[src/rtl/router_port_rx.sv]
// router_port_rx: receive buffer between a router destination port and its
// consumer (PE or GLB). The router side has no back-pressure, so flits that
// arrive while the buffer is full and nothing drains are dropped. Each drop
// sets a sticky overflow flag.
//
// Optional feature: define ROUTER_PORT_RX_DROP_CNT_EN to add drop_count_o.
// This is an 8-bit count of dropped flits that saturates at 255.
//
// Consumer handshake (valid/ready): pe_valid_o is high whenever the buffer
// holds a flit, and pe_data_o then shows the oldest flit. A transfer happens
// on the rising edge where pe_valid_o and pe_ready_i are both 1. pe_valid_o
// does not depend on pe_ready_i. pe_data_o stays stable until it is taken.
// pe_ready_i has no effect while pe_valid_o is 0.
module router_port_rx #(
    parameter int DATA_WIDTH = 16,
    parameter int FIFO_DEPTH = 4
) (
    input  logic                          clk,
    input  logic                          reset,
    input  logic [DATA_WIDTH-1:0]         router_data_i,
    input  logic                          router_enable_i,
    output logic [DATA_WIDTH-1:0]         pe_data_o,
    output logic                          pe_valid_o,
    input  logic                          pe_ready_i,
    output logic                          full_o,
    output logic                          empty_o,
    output logic [$clog2(FIFO_DEPTH):0]   count_o,
    output logic                          overflow_o
`ifdef ROUTER_PORT_RX_DROP_CNT_EN
    ,
    output logic [7:0]                    drop_count_o
`endif
);

    localparam int PTR_W = $clog2(FIFO_DEPTH);
    localparam int CNT_W = PTR_W + 1;

    logic [DATA_WIDTH-1:0] mem [FIFO_DEPTH];
    logic [PTR_W-1:0]      rd_ptr;
    logic [PTR_W-1:0]      wr_ptr;
    logic [CNT_W-1:0]      count_q;
    logic                  overflow_q;
    logic                  push;
    logic                  pop;
    logic                  drop;

    // Occupancy flags come from the counter only.
    assign count_o    = count_q;
    assign full_o     = (count_q == CNT_W'(FIFO_DEPTH));
    assign empty_o    = (count_q == '0);
    assign pe_valid_o = ~empty_o;
    assign overflow_o = overflow_q;

    // Head entry is read straight from storage, so a flit that arrives while
    // the buffer is empty becomes visible only after its write edge.
    assign pe_data_o = mem[rd_ptr];

    // When the buffer is full, a pop in the same cycle frees a slot for the
    // incoming flit. Without that pop, the incoming flit is dropped.
    always_comb begin
        pop  = pe_valid_o & pe_ready_i;
        push = router_enable_i & (~full_o | pop);
        drop = router_enable_i & full_o & ~pop;
    end

    // Storage write. Storage is not reset because only entries between the
    // pointers are ever observed.
    always_ff @(posedge clk) begin
        if (!reset && push) begin
            mem[wr_ptr] <= router_data_i;
        end
    end

    // Pointers wrap naturally because FIFO_DEPTH is a power of two.
    always_ff @(posedge clk) begin
        if (reset) begin
            rd_ptr <= '0;
            wr_ptr <= '0;
        end else begin
            if (push) wr_ptr <= wr_ptr + PTR_W'(1);
            if (pop)  rd_ptr <= rd_ptr + PTR_W'(1);
        end
    end

    // Occupancy counter: a simultaneous push and pop leaves it unchanged.
    always_ff @(posedge clk) begin
        if (reset) begin
            count_q <= '0;
        end else begin
            case ({push, pop})
                2'b10:   count_q <= count_q + CNT_W'(1);
                2'b01:   count_q <= count_q - CNT_W'(1);
                default: count_q <= count_q;
            endcase
        end
    end

    // Sticky overflow flag: only reset clears it.
    always_ff @(posedge clk) begin
        if (reset) begin
            overflow_q <= 1'b0;
        end else if (drop) begin
            overflow_q <= 1'b1;
        end
    end

`ifdef ROUTER_PORT_RX_DROP_CNT_EN
    logic [7:0] drop_cnt_q;

    assign drop_count_o = drop_cnt_q;

    // Saturating count of dropped flits.
    always_ff @(posedge clk) begin
        if (reset) begin
            drop_cnt_q <= '0;
        end else if (drop && (drop_cnt_q != 8'hFF)) begin
            drop_cnt_q <= drop_cnt_q + 8'd1;
        end
    end
`endif

endmodule

[config.mk]
export PLATFORM = ihp-sg13g2
export DESIGN_NAME = router_port_rx
export DESIGN_NICKNAME = d
export VERILOG_FILES = /design/src/rtl/router_port_rx.sv
export SDC_FILE = /design/constraint.sdc
export NUM_CORES = 1
export LEC_CHECK = 0
export ABC_AREA = 1
export BUFFER_PORTS_ARGS = -buffer_cell sg13g2_buf_4
export CAP_MARGIN = 20
export CORE_MARGIN = 18
export CORE_UTILIZATION = 50
export CTS_BUF_LIST = sg13g2_buf_8
export DETAILED_ROUTE_END_ITERATION = 12
export PLACE_DENSITY = 0.77
export SETUP_SLACK_MARGIN = 0.5
export SYNTH_ARGS = -nofsm -noshare
export SYNTH_HDL_FRONTEND = slang
export SYNTH_SLANG_ARGS = --single-unit
[constraint.sdc]
create_clock -name clk -period 1 [get_ports clk]
set_clock_uncertainty 0.05 [all_clocks]
set_input_delay 0.1 -clock clk [delete_from_list [all_inputs] [get_ports clk]]
set_output_delay 0.1 -clock clk [all_outputs]
set_load 0.05 [all_outputs]
### After elaboration in Yosys (flattened, before gate mapping)

Memories as Yosys holds them, arrays and structs flattened. A register that Yosys moved wholly into a read port is not among the register bits.
Index checks and enable logic that the tools add are counted.

| operators by class | value |
|---|---|
| reduce and logical (&&, ||, !) cells | 4 |
| bitwise logic cells | 8 |
| add/sub/neg operators | 4 |
| eq/ne operators | 3 |
| muxes and demuxes | 5 |

Operator list:

| operator | count |
|---|---|
| one-hot mux 3 bit (2 select lines) | 1 |
| adder 2 x 1 -> 2 bit (second input constant) | 2 |
| bitwise AND 1 bit | 4 |
| two-way mux 2 bit | 2 |
| adder 3 x 1 -> 3 bit (second input constant) | 1 |
| equality test 3 bit (second input constant) | 1 |
| logical NOT 3 bit | 1 |
| inverter 1 bit | 3 |
| subtractor 3 x 1 -> 3 bit (second input constant) | 1 |
| equality test 2 x 1 -> 1 bit (second input constant) | 1 |
| equality test 2 bit (second input constant) | 1 |
| two-way mux 1 bit | 2 |
| nonzero test 2 bit | 1 |
| logical AND 1 bit | 1 |
| logical NOT 1 bit | 1 |
| bitwise OR 1 bit | 1 |

| word-level totals | value |
|---|---|
| bits of input ports | 20 |
| memory bits (writable) | 64 |
| memories kept | 1 |
| flip-flop bits (word level) | 8 |

Memories:

| memory | depth | width | read ports | clocked after Yosys merged registers in | write ports | line | RTL |
|---|---|---|---|---|---|---|---|
| mem | 4 | 16 | 1 | 1 | 1 | 38 | `logic [DATA_WIDTH-1:0] mem [FIFO_DEPTH];` |

### Longest topological paths before layout

Gate-level depths: netlist of the first run.

| depth | value |
|---|---|
| depth after elaboration | 8 |
| gate-level depth with buffers | 9 |
| gate-level depth less buffers | 8 |

### Least setup slack after synthesis of the first run

OpenSTA, ideal clock, no wires.

| timing path | value |
|---|---|
| path kind | register to register |
| start point | register count_q[2], in the netlist count_o[2] |
| end point | register overflow_q, in the netlist overflow_o |
| slack | -0.381 ns |
| period minus slack after synthesis | 1.381 ns |
| data required time | 0.826 ns |
| cell stages (with the launch flop) | 5 |
| path buffers | 0 |
| arrival | 1.206 ns |
| setup time | 0.124 ns |
| path through | dfrbpq_1 inv_1 nor3_1 nand3_1 a21oi_1 |

| between the ends | value |
|---|---|
| elaborated cells on any way between the ends | 7 |

RTL lines:

| item | line | RTL |
|---|---|---|
| start, declared | 41 | `logic [CNT_W-1:0] count_q;` |
| start signal, assigned | 91 | `2'b10: count_q <= count_q + CNT_W'(1);` |
| start signal, assigned | 92 | `2'b01: count_q <= count_q - CNT_W'(1);` |
| start signal, assigned | 93 | `default: count_q <= count_q;` |
| equality test 3 bit | 49 | `assign full_o = (count_q == CNT_W'(FIFO_DEPTH));` |
| net full_o | 25 | `output logic full_o,` |
| bitwise AND 1 bit (2 in a row) | 63 | `drop = router_enable_i & full_o & ~pop;` |
| end signal, assigned | 101 | `overflow_q <= 1'b0;` |
| end signal, assigned | 103 | `overflow_q <= 1'b1;` |
| end, declared | 42 | `logic overflow_q;` |

The timed path passes the listed nets, and every way through them passes these cells.
A chain may end at the register's enable or synchronous reset.

### Final worst setup path of the first run

| timing path | value |
|---|---|
| start point | register count_q[1], in the netlist count_o[1] |
| end point | memory mem[1][12] |

| between the ends | value |
|---|---|
| cells in the longest elaborated chain, start to end | 8 |
| elaborated cells on any way between the ends | 10 |

RTL lines:

| item | line | RTL |
|---|---|---|
| logical NOT 3 bit | 50 | `assign empty_o = (count_q == '0);` |
| inverter 1 bit | 51 | `assign pe_valid_o = ~empty_o;` |
| bitwise AND 1 bit | 61 | `pop = pe_valid_o & pe_ready_i;` |
| bitwise OR 1 bit * | 62 | `push = router_enable_i & (~full_o \| pop);` |
| bitwise AND 1 bit * | 62 |  |
| logical AND 1 bit * | 69 | `if (!reset && push) begin` |
| two-way mux 1 bit * | 69 |  |
| two-way mux 1 bit (not written as such) * | 70 | `mem[wr_ptr] <= router_data_i;` |
| end, declared | 38 |  |

Every way passes the cells marked *; elsewhere a longest branch is shown, timed or not.

==> results of run 1 <==
## per-layer routing
| layer | vias to the layer above | track usage [%] | wire (µm) |
|---|---|---|---|
| Metal5 | - | 0 | 0 |
| Metal4 | 0 | 0.179 | 1190 |
| Metal3 | 168 | 12.0 | 5940 |
| Metal2 | 1568 | 24.2 | 8750 |
| Metal1 | 1661 | - | - |
## cell families (layout without fill, tap and decap cells)
| kind of cell | count (synthesis) | in the layout |
|---|---|---|
| other | 1 | 74 |
| buffers and inverters | 55 | 185 |
| AO/OA/AOI/OAI | 115 | 115 |
| AND/OR/NAND/NOR | 136 | 136 |
| XOR/XNOR | 2 | 2 |
| flip-flops | 74 | 74 |
## sequential cells by signal (all words and copies together), names as in the netlist, named ones only
register	cells
count_o	3
overflow_o	1
mem	64
wr_ptr	2
rd_ptr	2
## cell usage after synthesis (all sizes together)
cell	number	area, µm²
nor3	7	70.8
inv	29	158
o21ai	64	581
buf	26	588
tiehi	1	7.26
nand2	109	911
xnor2	2	29.0
nand4	1	10.9
dfrbpq	74	3630
a21oi	35	318
nand3	9	81.6
a22oi	16	174
nor2b	2	18.1
nor2	8	65.3
## power by group through the flow
stage / combinational, µW / sequential (µW) / clock, µW
CTS: 2740 / 5260 / 2160
global placement: 2060 / 5250 / 0
floorplan: 1570 / 5230 / 0
detailed placement: 2120 / 5270 / 0
global route: 3310 / 5360 / 2320
finish: 3110 / 5310 / 2170
## through the flow
stage / hold WS, ns / setup TNS, ns / std cells / power [µW]
floorplan: 0.162 / -6.89 / 456 / 6810
global placement: 0.209 / -0.421 / 522 / 7310
detailed placement: 0.214 / -2.50 / 522 / 7390
CTS: -0.0243 / -6.89 / 574 / 10200
global route: -0.0350 / -20.06 / 586 / 11000
finish: -0.0133 / -13.74 / 586 / 10600
## final cells by class
class | count | area, µm²
clock buffers | 17 | 401
repair buffers | 124 | 2630
tie cells | 74 | 537
fillers | 466 | 2920
clock inverters | 15 | 81.6
inverters | 29 | 221
flip-flops and latches | 74 | 3640
multi-input cells | 253 | 2570
## final timing paths
path	to	slack [ns]	cells after the start
worst max register to register	mem[1][12]	-0.25	8
worst min-delay path	overflow_o	-0.01	2
worst min register to register	mem[1][7]	0.24	2
worst max-delay path	mem[1][12]	-0.25	8
## timing repair
action                     4_1_cts  5_1_grt
resized for setup              100       57
hold endpoints to repair         3        3
setup endpoints to repair       97       97
setup buffers                   20       12
pin swaps                       18       20
==> results.toml, run 1 <==
[floorplanning]
ios = 43
row_count = 30
die_h_um = 151
start_util_pct = 51.0
fp.dieArea_um2 = 22900
coreArea_um2 = 13000
fp.dieW_um = 151
tapCellCount = 0

[hold_path]
holdCritPathClass = "in -> reg"
hp-start = "reset"

[logic_synthesis]
synth_simple_gate_area_share_pct = 17.4
synth-xor-area-share_pct = 0.437
yosysWarningCount = 1
syn_area_um2 = 6640
synthCells = 383
syn_area_per_cell_um2 = 17.3
yosysSeqAreaShare_pct = 54.6
synth_compound_area_share_pct = 16.1
synth_comb_area_leader = "simple AND/OR/NAND/NOR gates"
yosysUniqueCellTypes = 20
synthMuxAreaShare_pct = 0
synth_seq_cells = 74

[final_layout]
layout_common_cells = "nand2_2 (87), tiehi (74), buf_8 (68), dfrbpq_1 (68), o21ai_1 (64)"
n_antenna_cell = 0
final_common_cell = "nand2_2"
nets = 593
finalInstanceArea_um2 = 10100
utilization_pct = 77.5
area_growth_pct = 52.0
layout-drive-gt1-share_pct = 41.3

[timing]
drv_fanout = 1
hold_viol = 3
finalCritPeriodShare_pct = 125
worst_pin_slew_ns = 0.240
finalSetupViolations = 88
rsz0062_at_grt = "true"
worst_hold_slack_ns = -0.0133
max-slew-margin-rel_pct = 90.4
max_freq_ghz = 0.799
period_needed_ns = 1.25
finalMaxSlewViolations = 0
layout_setup_ws_ns = -0.252

[clocking]
insertion_delay_ns = 0.23
cts-root-buf = "buf_8"
cts_tree = "built"
cts_buffer_depth = 2
htree_levels = 4
cts_sinks = 74
path_clk_slew_ns = 0.03
numCtsBuffers = 17

[worst_setup_path]
arrival_ns = 1.28
cp_slowest_stage_delay_ns = 0.20
path_class = "reg -> reg"
crit_fanout = 8
cp-end-kind = "flop"
crit_required_ns = 1.03
path_delay_family = "simple AND/OR/NAND/NOR gates"
crit_buf_inv = 2
cp_slowest_cell = "dfrbpq_2"
cp-startpoint = "count_o[1]"
worstPathCellList = "nor2_2 -> nand3_1 -> nand2_2 -> nor2_2 -> nand3_1 -> buf_8 -> buf_16 -> o21ai_1"
r2r-start = "count_o[1]"
start_kind = "flop"

[power]
p_sw_share_pct = 26.3
pwr-share-seq_pct = 50.1
internal_power_uw = 7800
p_clk_share_pct = 20.5
power.density_nw_per_um2 = 1050
ir_drop_mv = 12.4
p_comb_share_pct = 29.3
p_sw_uw = 2790
p_leak_uw = 0.299

[detailed_routing]
wl_per_cell_um = 27.1
antenna_left = 0
drt_iter0_drc = 284
dr.pass1.iters = 4
drc = 0
drt_wl_total_um = 15900
route.vias.total = 3397
viasPerCell = 5.80

[global_routing]
grt_usage_pct = 8.71
grt_pass1_vias = 3314
grt_max_degree = 17
grt_overflow_total = 0
grt_pass1_wl_um = 22700
antenna_found_initial = 0

[placement]
dp_hpwl_um = 9000
io_buffers = 42
pre_cts_slack_ns = -0.0926
placed_cell_area_um2 = 8020
gp_congestion = 0.464

[status]
violations = "hold timing, fanout limit, setup timing"
status = "finished, violations left"

[flow_run]
cap_violations = 0
Note: power is estimated with default switching activity, not from simulation.
==> inputs of run 2 (changes only) <==
PLACE_DENSITY = 0.74   (was 0.77)
clock period = 1.35 ns   (was 1 ns; I/O delays follow)
==> results.toml, run 2 (synthesis gave the netlist of run 1 again) <==
[placement]
io_buffers = 42
gp_congestion = 0.472
dp_hpwl_um = 8160

[floorplanning]
row_count = 30
tapCellCount = 0
die_h_um = 151
fp.dieArea_um2 = 22900
fp.dieW_um = 151
start_util_pct = 51.0
coreArea_um2 = 13000
ios = 43

[final_layout]
utilization_pct = 75.6
n_antenna_cell = 0
seq_area_um2 = 3630
fillers = 502
layout-drive-gt1-share_pct = 36.4
final_common_cell = "tiehi"
nets = 587
largest_register = "mem"
layout_common_cells = "tiehi (74), nand2_2 (73), dfrbpq_1 (69)"
multi_input_area_um2 = 2480
largest_reg_flops = 64
area_growth_pct = 48.3

[global_routing]
grt_max_degree = 17
grt_pass1_vias = 3092
grt_usage_pct = 7.50
grt_pass1_wl_um = 19600
antenna_found_initial = 0
grt_overflow_total = 0

[worst_setup_path]
path_class = "reg -> reg"
path_delay_family = "simple AND/OR/NAND/NOR gates"
cp-endpoint = "count_o[0]"
reg2regPathDepth = 10
cp_slowest_cell = "dfrbpq_2"
start_kind = "flop"
arrival_ns = 1.28
cp-startpoint = "count_o[1]"
ff2ff_setup_slack_ns = 0.12
crit_fanout = 4
cp_slowest_stage_delay_ns = 0.19
cp.depth = 10
r2r-start = "count_o[1]"
crit_buf_inv = 4
worstPathCellList = "nor2_2 -> nand3_1 -> buf_1 -> buf_1 -> buf_1 -> buf_2 -> nand3_1 -> nand2_2 -> xnor2_1 -> nor2_1"
cp-end-kind = "flop"
crit_required_ns = 1.40
reg2reg_to = "count_o[0]"
crit_top_cell = "buf_1"

[timing]
finalSetupViolations = 0
finalMaxSlewViolations = 0
finalCritPeriodShare_pct = 90.8
fin_setup_tns_ns = 0
max_freq_ghz = 0.815
period_needed_ns = 1.23
rsz0062_at_grt = "true"
max-slew-margin-rel_pct = 91.9
worst_pin_slew_ns = 0.204
drv_fanout = 1
hold_viol = 0

[clocking]
cts_buffer_depth = 2
cts-root-buf = "buf_8"
htree_levels = 4
cts_tree = "built"
numCtsBuffers = 17
cts_sinks = 74
insertion_delay_ns = 0.23
path_clk_slew_ns = 0.03

[flow_run]
cap_violations = 0

[power]
power.density_nw_per_um2 = 774
ir_drop_mv = 17.5
p_leak_uw = 0.306

[hold_path]
holdCritPathClass = "in -> reg"
whs_path_depth = 3

[detailed_routing]
dr.pass1.iters = 4
route.vias.total = 3190
viasPerCell = 5.50
drc = 0
antenna_left = 0
wl_per_cell_um = 22.8
drt_wl_total_um = 13200
drt_iter0_drc = 220

[status]
status = "finished, violations left"
violations = "fanout limit"
## run 2: changes by cell type in the layout (fill, tap and decap cells not counted), moves of 3 or more
cell	delta
a21oi_1	+9
a21oi_2	-9
buf_16	+3
buf_4	+3
buf_8	-15
nand2_1	+14
nand2_2	-14
## run 2: worst min path at each step
| stage | start | end | slack [ns] |
|---|---|---|---|
| detailed placement | mem[1][14] | mem[1][14] | 0.23 |
| CTS | reset | overflow_o | 0.0001 |
| global placement | mem[3][2] | mem[3][2] | 0.23 |
| global route | router_enable_i | wr_ptr[0] | 0.03 |
| floorplan | router_enable_i | overflow_o | 0.20 |
| finish | router_enable_i | overflow_o | 0.05 |
## run 2: layer usage
layer | routed length (µm) | GRT usage (%)
Metal4 | 525 | 0.0993
Metal3 | 5100 | 10.8
Metal5 | 0 | 0
Metal2 | 7610 | 20.4
## run 2: timing repair
action                                 in CTS  in global routing
hold buffers                                0                  1
setup endpoints to repair                  92                 95
pin swaps                                  25                 25
resized for setup                         119                 40
endpoints found under the hold margin       0                  3
setup buffers                              23                 13
## run 2: stage by stage
| stage | power, µW | setup slack, ns | area, µm² | std cells | hold slack (ns) |
|---|---|---|---|---|---|
| CTS | 7330 | 0.187 | 9280 | 566 | 0.000101 |
| finish | 7610 | 0.124 | 9840 | 580 | 0.0543 |
| detailed placement | 5350 | 0.0900 | 7670 | 511 | 0.233 |
| global route | 7890 | 0.0423 | 9840 | 580 | 0.0328 |
| floorplan | 5040 | 0.214 | 7590 | 456 | 0.197 |
| global placement | 5310 | 0.149 | 7670 | 511 | 0.229 |
## run 2: worst register-to-register path, stage delays in order (launching register included)
cell      delay [ns]
dfrbpq_2        0.19
nor2_2          0.07
nand3_1         0.13
buf_1           0.10
buf_1           0.06
buf_1           0.06
buf_2           0.07
nand3_1         0.06
nand2_2         0.09
xnor2_1         0.12
nor2_1          0.09
## run 2: final cells by class
cell class              count  area share, %
clock buffers              17           4.08
clock inverters            15          0.830
inverters                  29           2.14
multi-input cells         253           25.2
flip-flops and latches     74           36.9
tie cells                  74           5.46
repair buffers            118           25.3
## run 2: report_power, final
group | internal, µW | switching, µW
combinational | 1090 | 1040
clock | 949 | 630
sequential | 3650 | 243
==> inputs of run 3 (changes only) <==
ABC_AREA = not set   (was 1)
==> results.toml, run 3 <==
[global_routing]
antenna_found_initial = 0
grt_pass1_vias = 2328
top_usage_layer = "Metal2"
grt_max_degree = 17
grt_overflow_total = 0
use_metal4_pct = 0
grt_usage_pct = 6.79
use_metal2_pct = 17.8
grt_pass1_wl_um = 15900
grt_use_metal3_pct = 10.3

[worst_setup_path]
crit_fanout = 8
path_class = "reg -> reg"
crit_buf_inv = 2
worstPathCellList = "or2_2 -> o21ai_1 -> buf_1 -> or4_2 -> buf_8 -> mux2_1"
arrival_ns = 1.28
cp_slowest_cell = "o21ai_1"
crit_required_ns = 1.40
start_kind = "flop"
cp_slowest_stage_delay_ns = 0.19
cp-end-kind = "flop"
path_delay_family = "simple AND/OR/NAND/NOR gates"

[final_layout]
final_common_cell = "tiehi"
layout_common_cells = "tiehi (74), dfrbpq_1 (69), mux2_1 (58)"
nets = 394
largest_register = "mem"
n_antenna_cell = 0
final_cells = 387
layout-drive-gt1-share_pct = 26.9
area_growth_pct = 34.9
largest_reg_flops = 64
finalInstanceArea_um2 = 8150

[logic_synthesis]
synthMuxAreaShare_pct = 29.5
yosysSeqAreaShare_pct = 60.0
synth_simple_gate_area_share_pct = 4.80
syn_area_um2 = 6050
synthCells = 214
synth_comb_area_leader = "multiplexers"
yosysWarningCount = 1
yosysUniqueCellTypes = 28
synth_ff_type = "dfrbpq_1"
yosys.area.top_type = "dfrbpq_1"
synth_top_area_share_pct = 60.0
synth_most_common_cell = "dfrbpq_1"
syn_area_per_cell_um2 = 28.3
synth_common_cells = "dfrbpq_1 (74), mux2_1 (58), mux4_1 (16)"
synth_seq_cells = 74
synth_compound_area_share_pct = 1.41
synthTopCellsByArea = "dfrbpq_1 (60%), mux2_1 (17%), mux4_1 (10%), mux2_2 (2.0%), buf_8 (1.6%)"
synth-xor-area-share_pct = 0.960

[timing]
drv_fanout = 1
max-slew-margin-rel_pct = 91.8
fin_setup_tns_ns = 0
finalSetupViolations = 0
max_freq_ghz = 0.814
rsz0062_at_grt = "true"
hold_viol = 0
worst_pin_slew_ns = 0.206
finalCritPeriodShare_pct = 91.0
period_needed_ns = 1.23
finalMaxSlewViolations = 0

[clocking]
numCtsBuffers = 17
cts_tree = "built"
insertion_delay_ns = 0.22
htree_levels = 4
cts_hold_buf = 0
path_clk_slew_ns = 0.03
cts_buffer_depth = 2
cts-root-buf = "buf_8"
cts_sinks = 74

[detailed_routing]
antenna_left = 0
drc = 0
drt_wl_total_um = 9800
drt_iter0_drc = 116
route.vias.total = 2064
dr.pass1.iters = 4
wl_per_cell_um = 25.3
viasPerCell = 5.33

[status]
status = "finished, violations left"
violations = "fanout limit"

[floorplanning]
fp.dieArea_um2 = 21300
start_util_pct = 52.2
ios = 43
row_count = 28
die_h_um = 146
tapCellCount = 0
coreArea_um2 = 11600
fp.dieW_um = 146

[placement]
io_buffers = 42
dp.cells = 333
dp_hpwl_um = 7050
gp_congestion = 0.483
placed_cell_area_um2 = 7280

[power]
power.density_nw_per_um2 = 805
p_leak_uw = 0.286
ir_drop_mv = 6.80

[flow_run]
cap_violations = 0

[hold_path]
holdCritPathClass = "in -> reg"
==> run 3: cell families after synthesis <==
group | after synthesis
flip-flops | 74
XOR/XNOR | 4
other | 1
buffers and inverters | 16
AND/OR/NAND/NOR | 30
AO/OA/AOI/OAI | 9
multiplexers | 80
==> run 3: layout make-up <==
| type | instances | area [µm²] |
|---|---|---|
| fillers | 488 | 3430 |
| clock buffers | 17 | 401 |
| clock inverters | 15 | 81.6 |
| flip-flops and latches | 74 | 3630 |
| inverters | 4 | 27.2 |
| multi-input cells | 123 | 2230 |
| repair buffers | 80 | 1240 |
| tie cells | 74 | 537 |
==> run 3: layer usage <==
metal	wire, µm	vias to the layer above
Metal5	0	-
Metal4	91	0
Metal3	4220	23
Metal2	5480	918
Metal1	-	1123
==> run 3: what timing repair did <==
action | 4_1_cts | 5_1_grt
setup buffers | 18 | 4
endpoints found under the setup margin | 89 | 95
pin swaps | 7 | 3
endpoints found under the hold margin | 0 | 0
gates cloned | 0 | 0
gates resized for setup | 19 | 11
==> run 3: power breakdown <==
part / internal, µW / switching [µW]
combinational: 639 / 485
clock: 949 / 607
sequential: 3690 / 200
==> run 3: final timing paths <==
| kind | slack [ns] | depth (start not counted) | end | startpoint |
|---|---|---|---|---|
| setup / recovery | 0.12 | 6 | mem[1][11] | count_o[1] |
| hold / removal | 0.06 | 2 | mem[2][2] | router_data_i[2] |
| setup reg to reg | 0.12 | 6 | mem[1][11] | count_o[1] |
| hold reg to reg | 0.23 | 2 | overflow_o | overflow_o |
==> run 3: stage by stage <==
step                      util (%)  total power, µW  hold WS (ns)  worst slack, ns
final                         70.4             6570        0.0650            0.122
after global routing          70.4             6820        0.0401           0.0443
after CTS                     69.3             6580        0.0517            0.180
after detailed placement      62.8             4980         0.230           0.0444
after global placement        62.8             4950         0.231           0.0712
after floorplan                  -             4630         0.214          -0.0715
==> run 3: worst reg2reg max path, stage delays in order, from the launching register on <==
cell and delay [ns]:
dfrbpq_2 0.18, or2_2 0.14, o21ai_1 0.19, buf_1 0.13, or4_2 0.15, buf_8 0.12
mux2_1 0.17
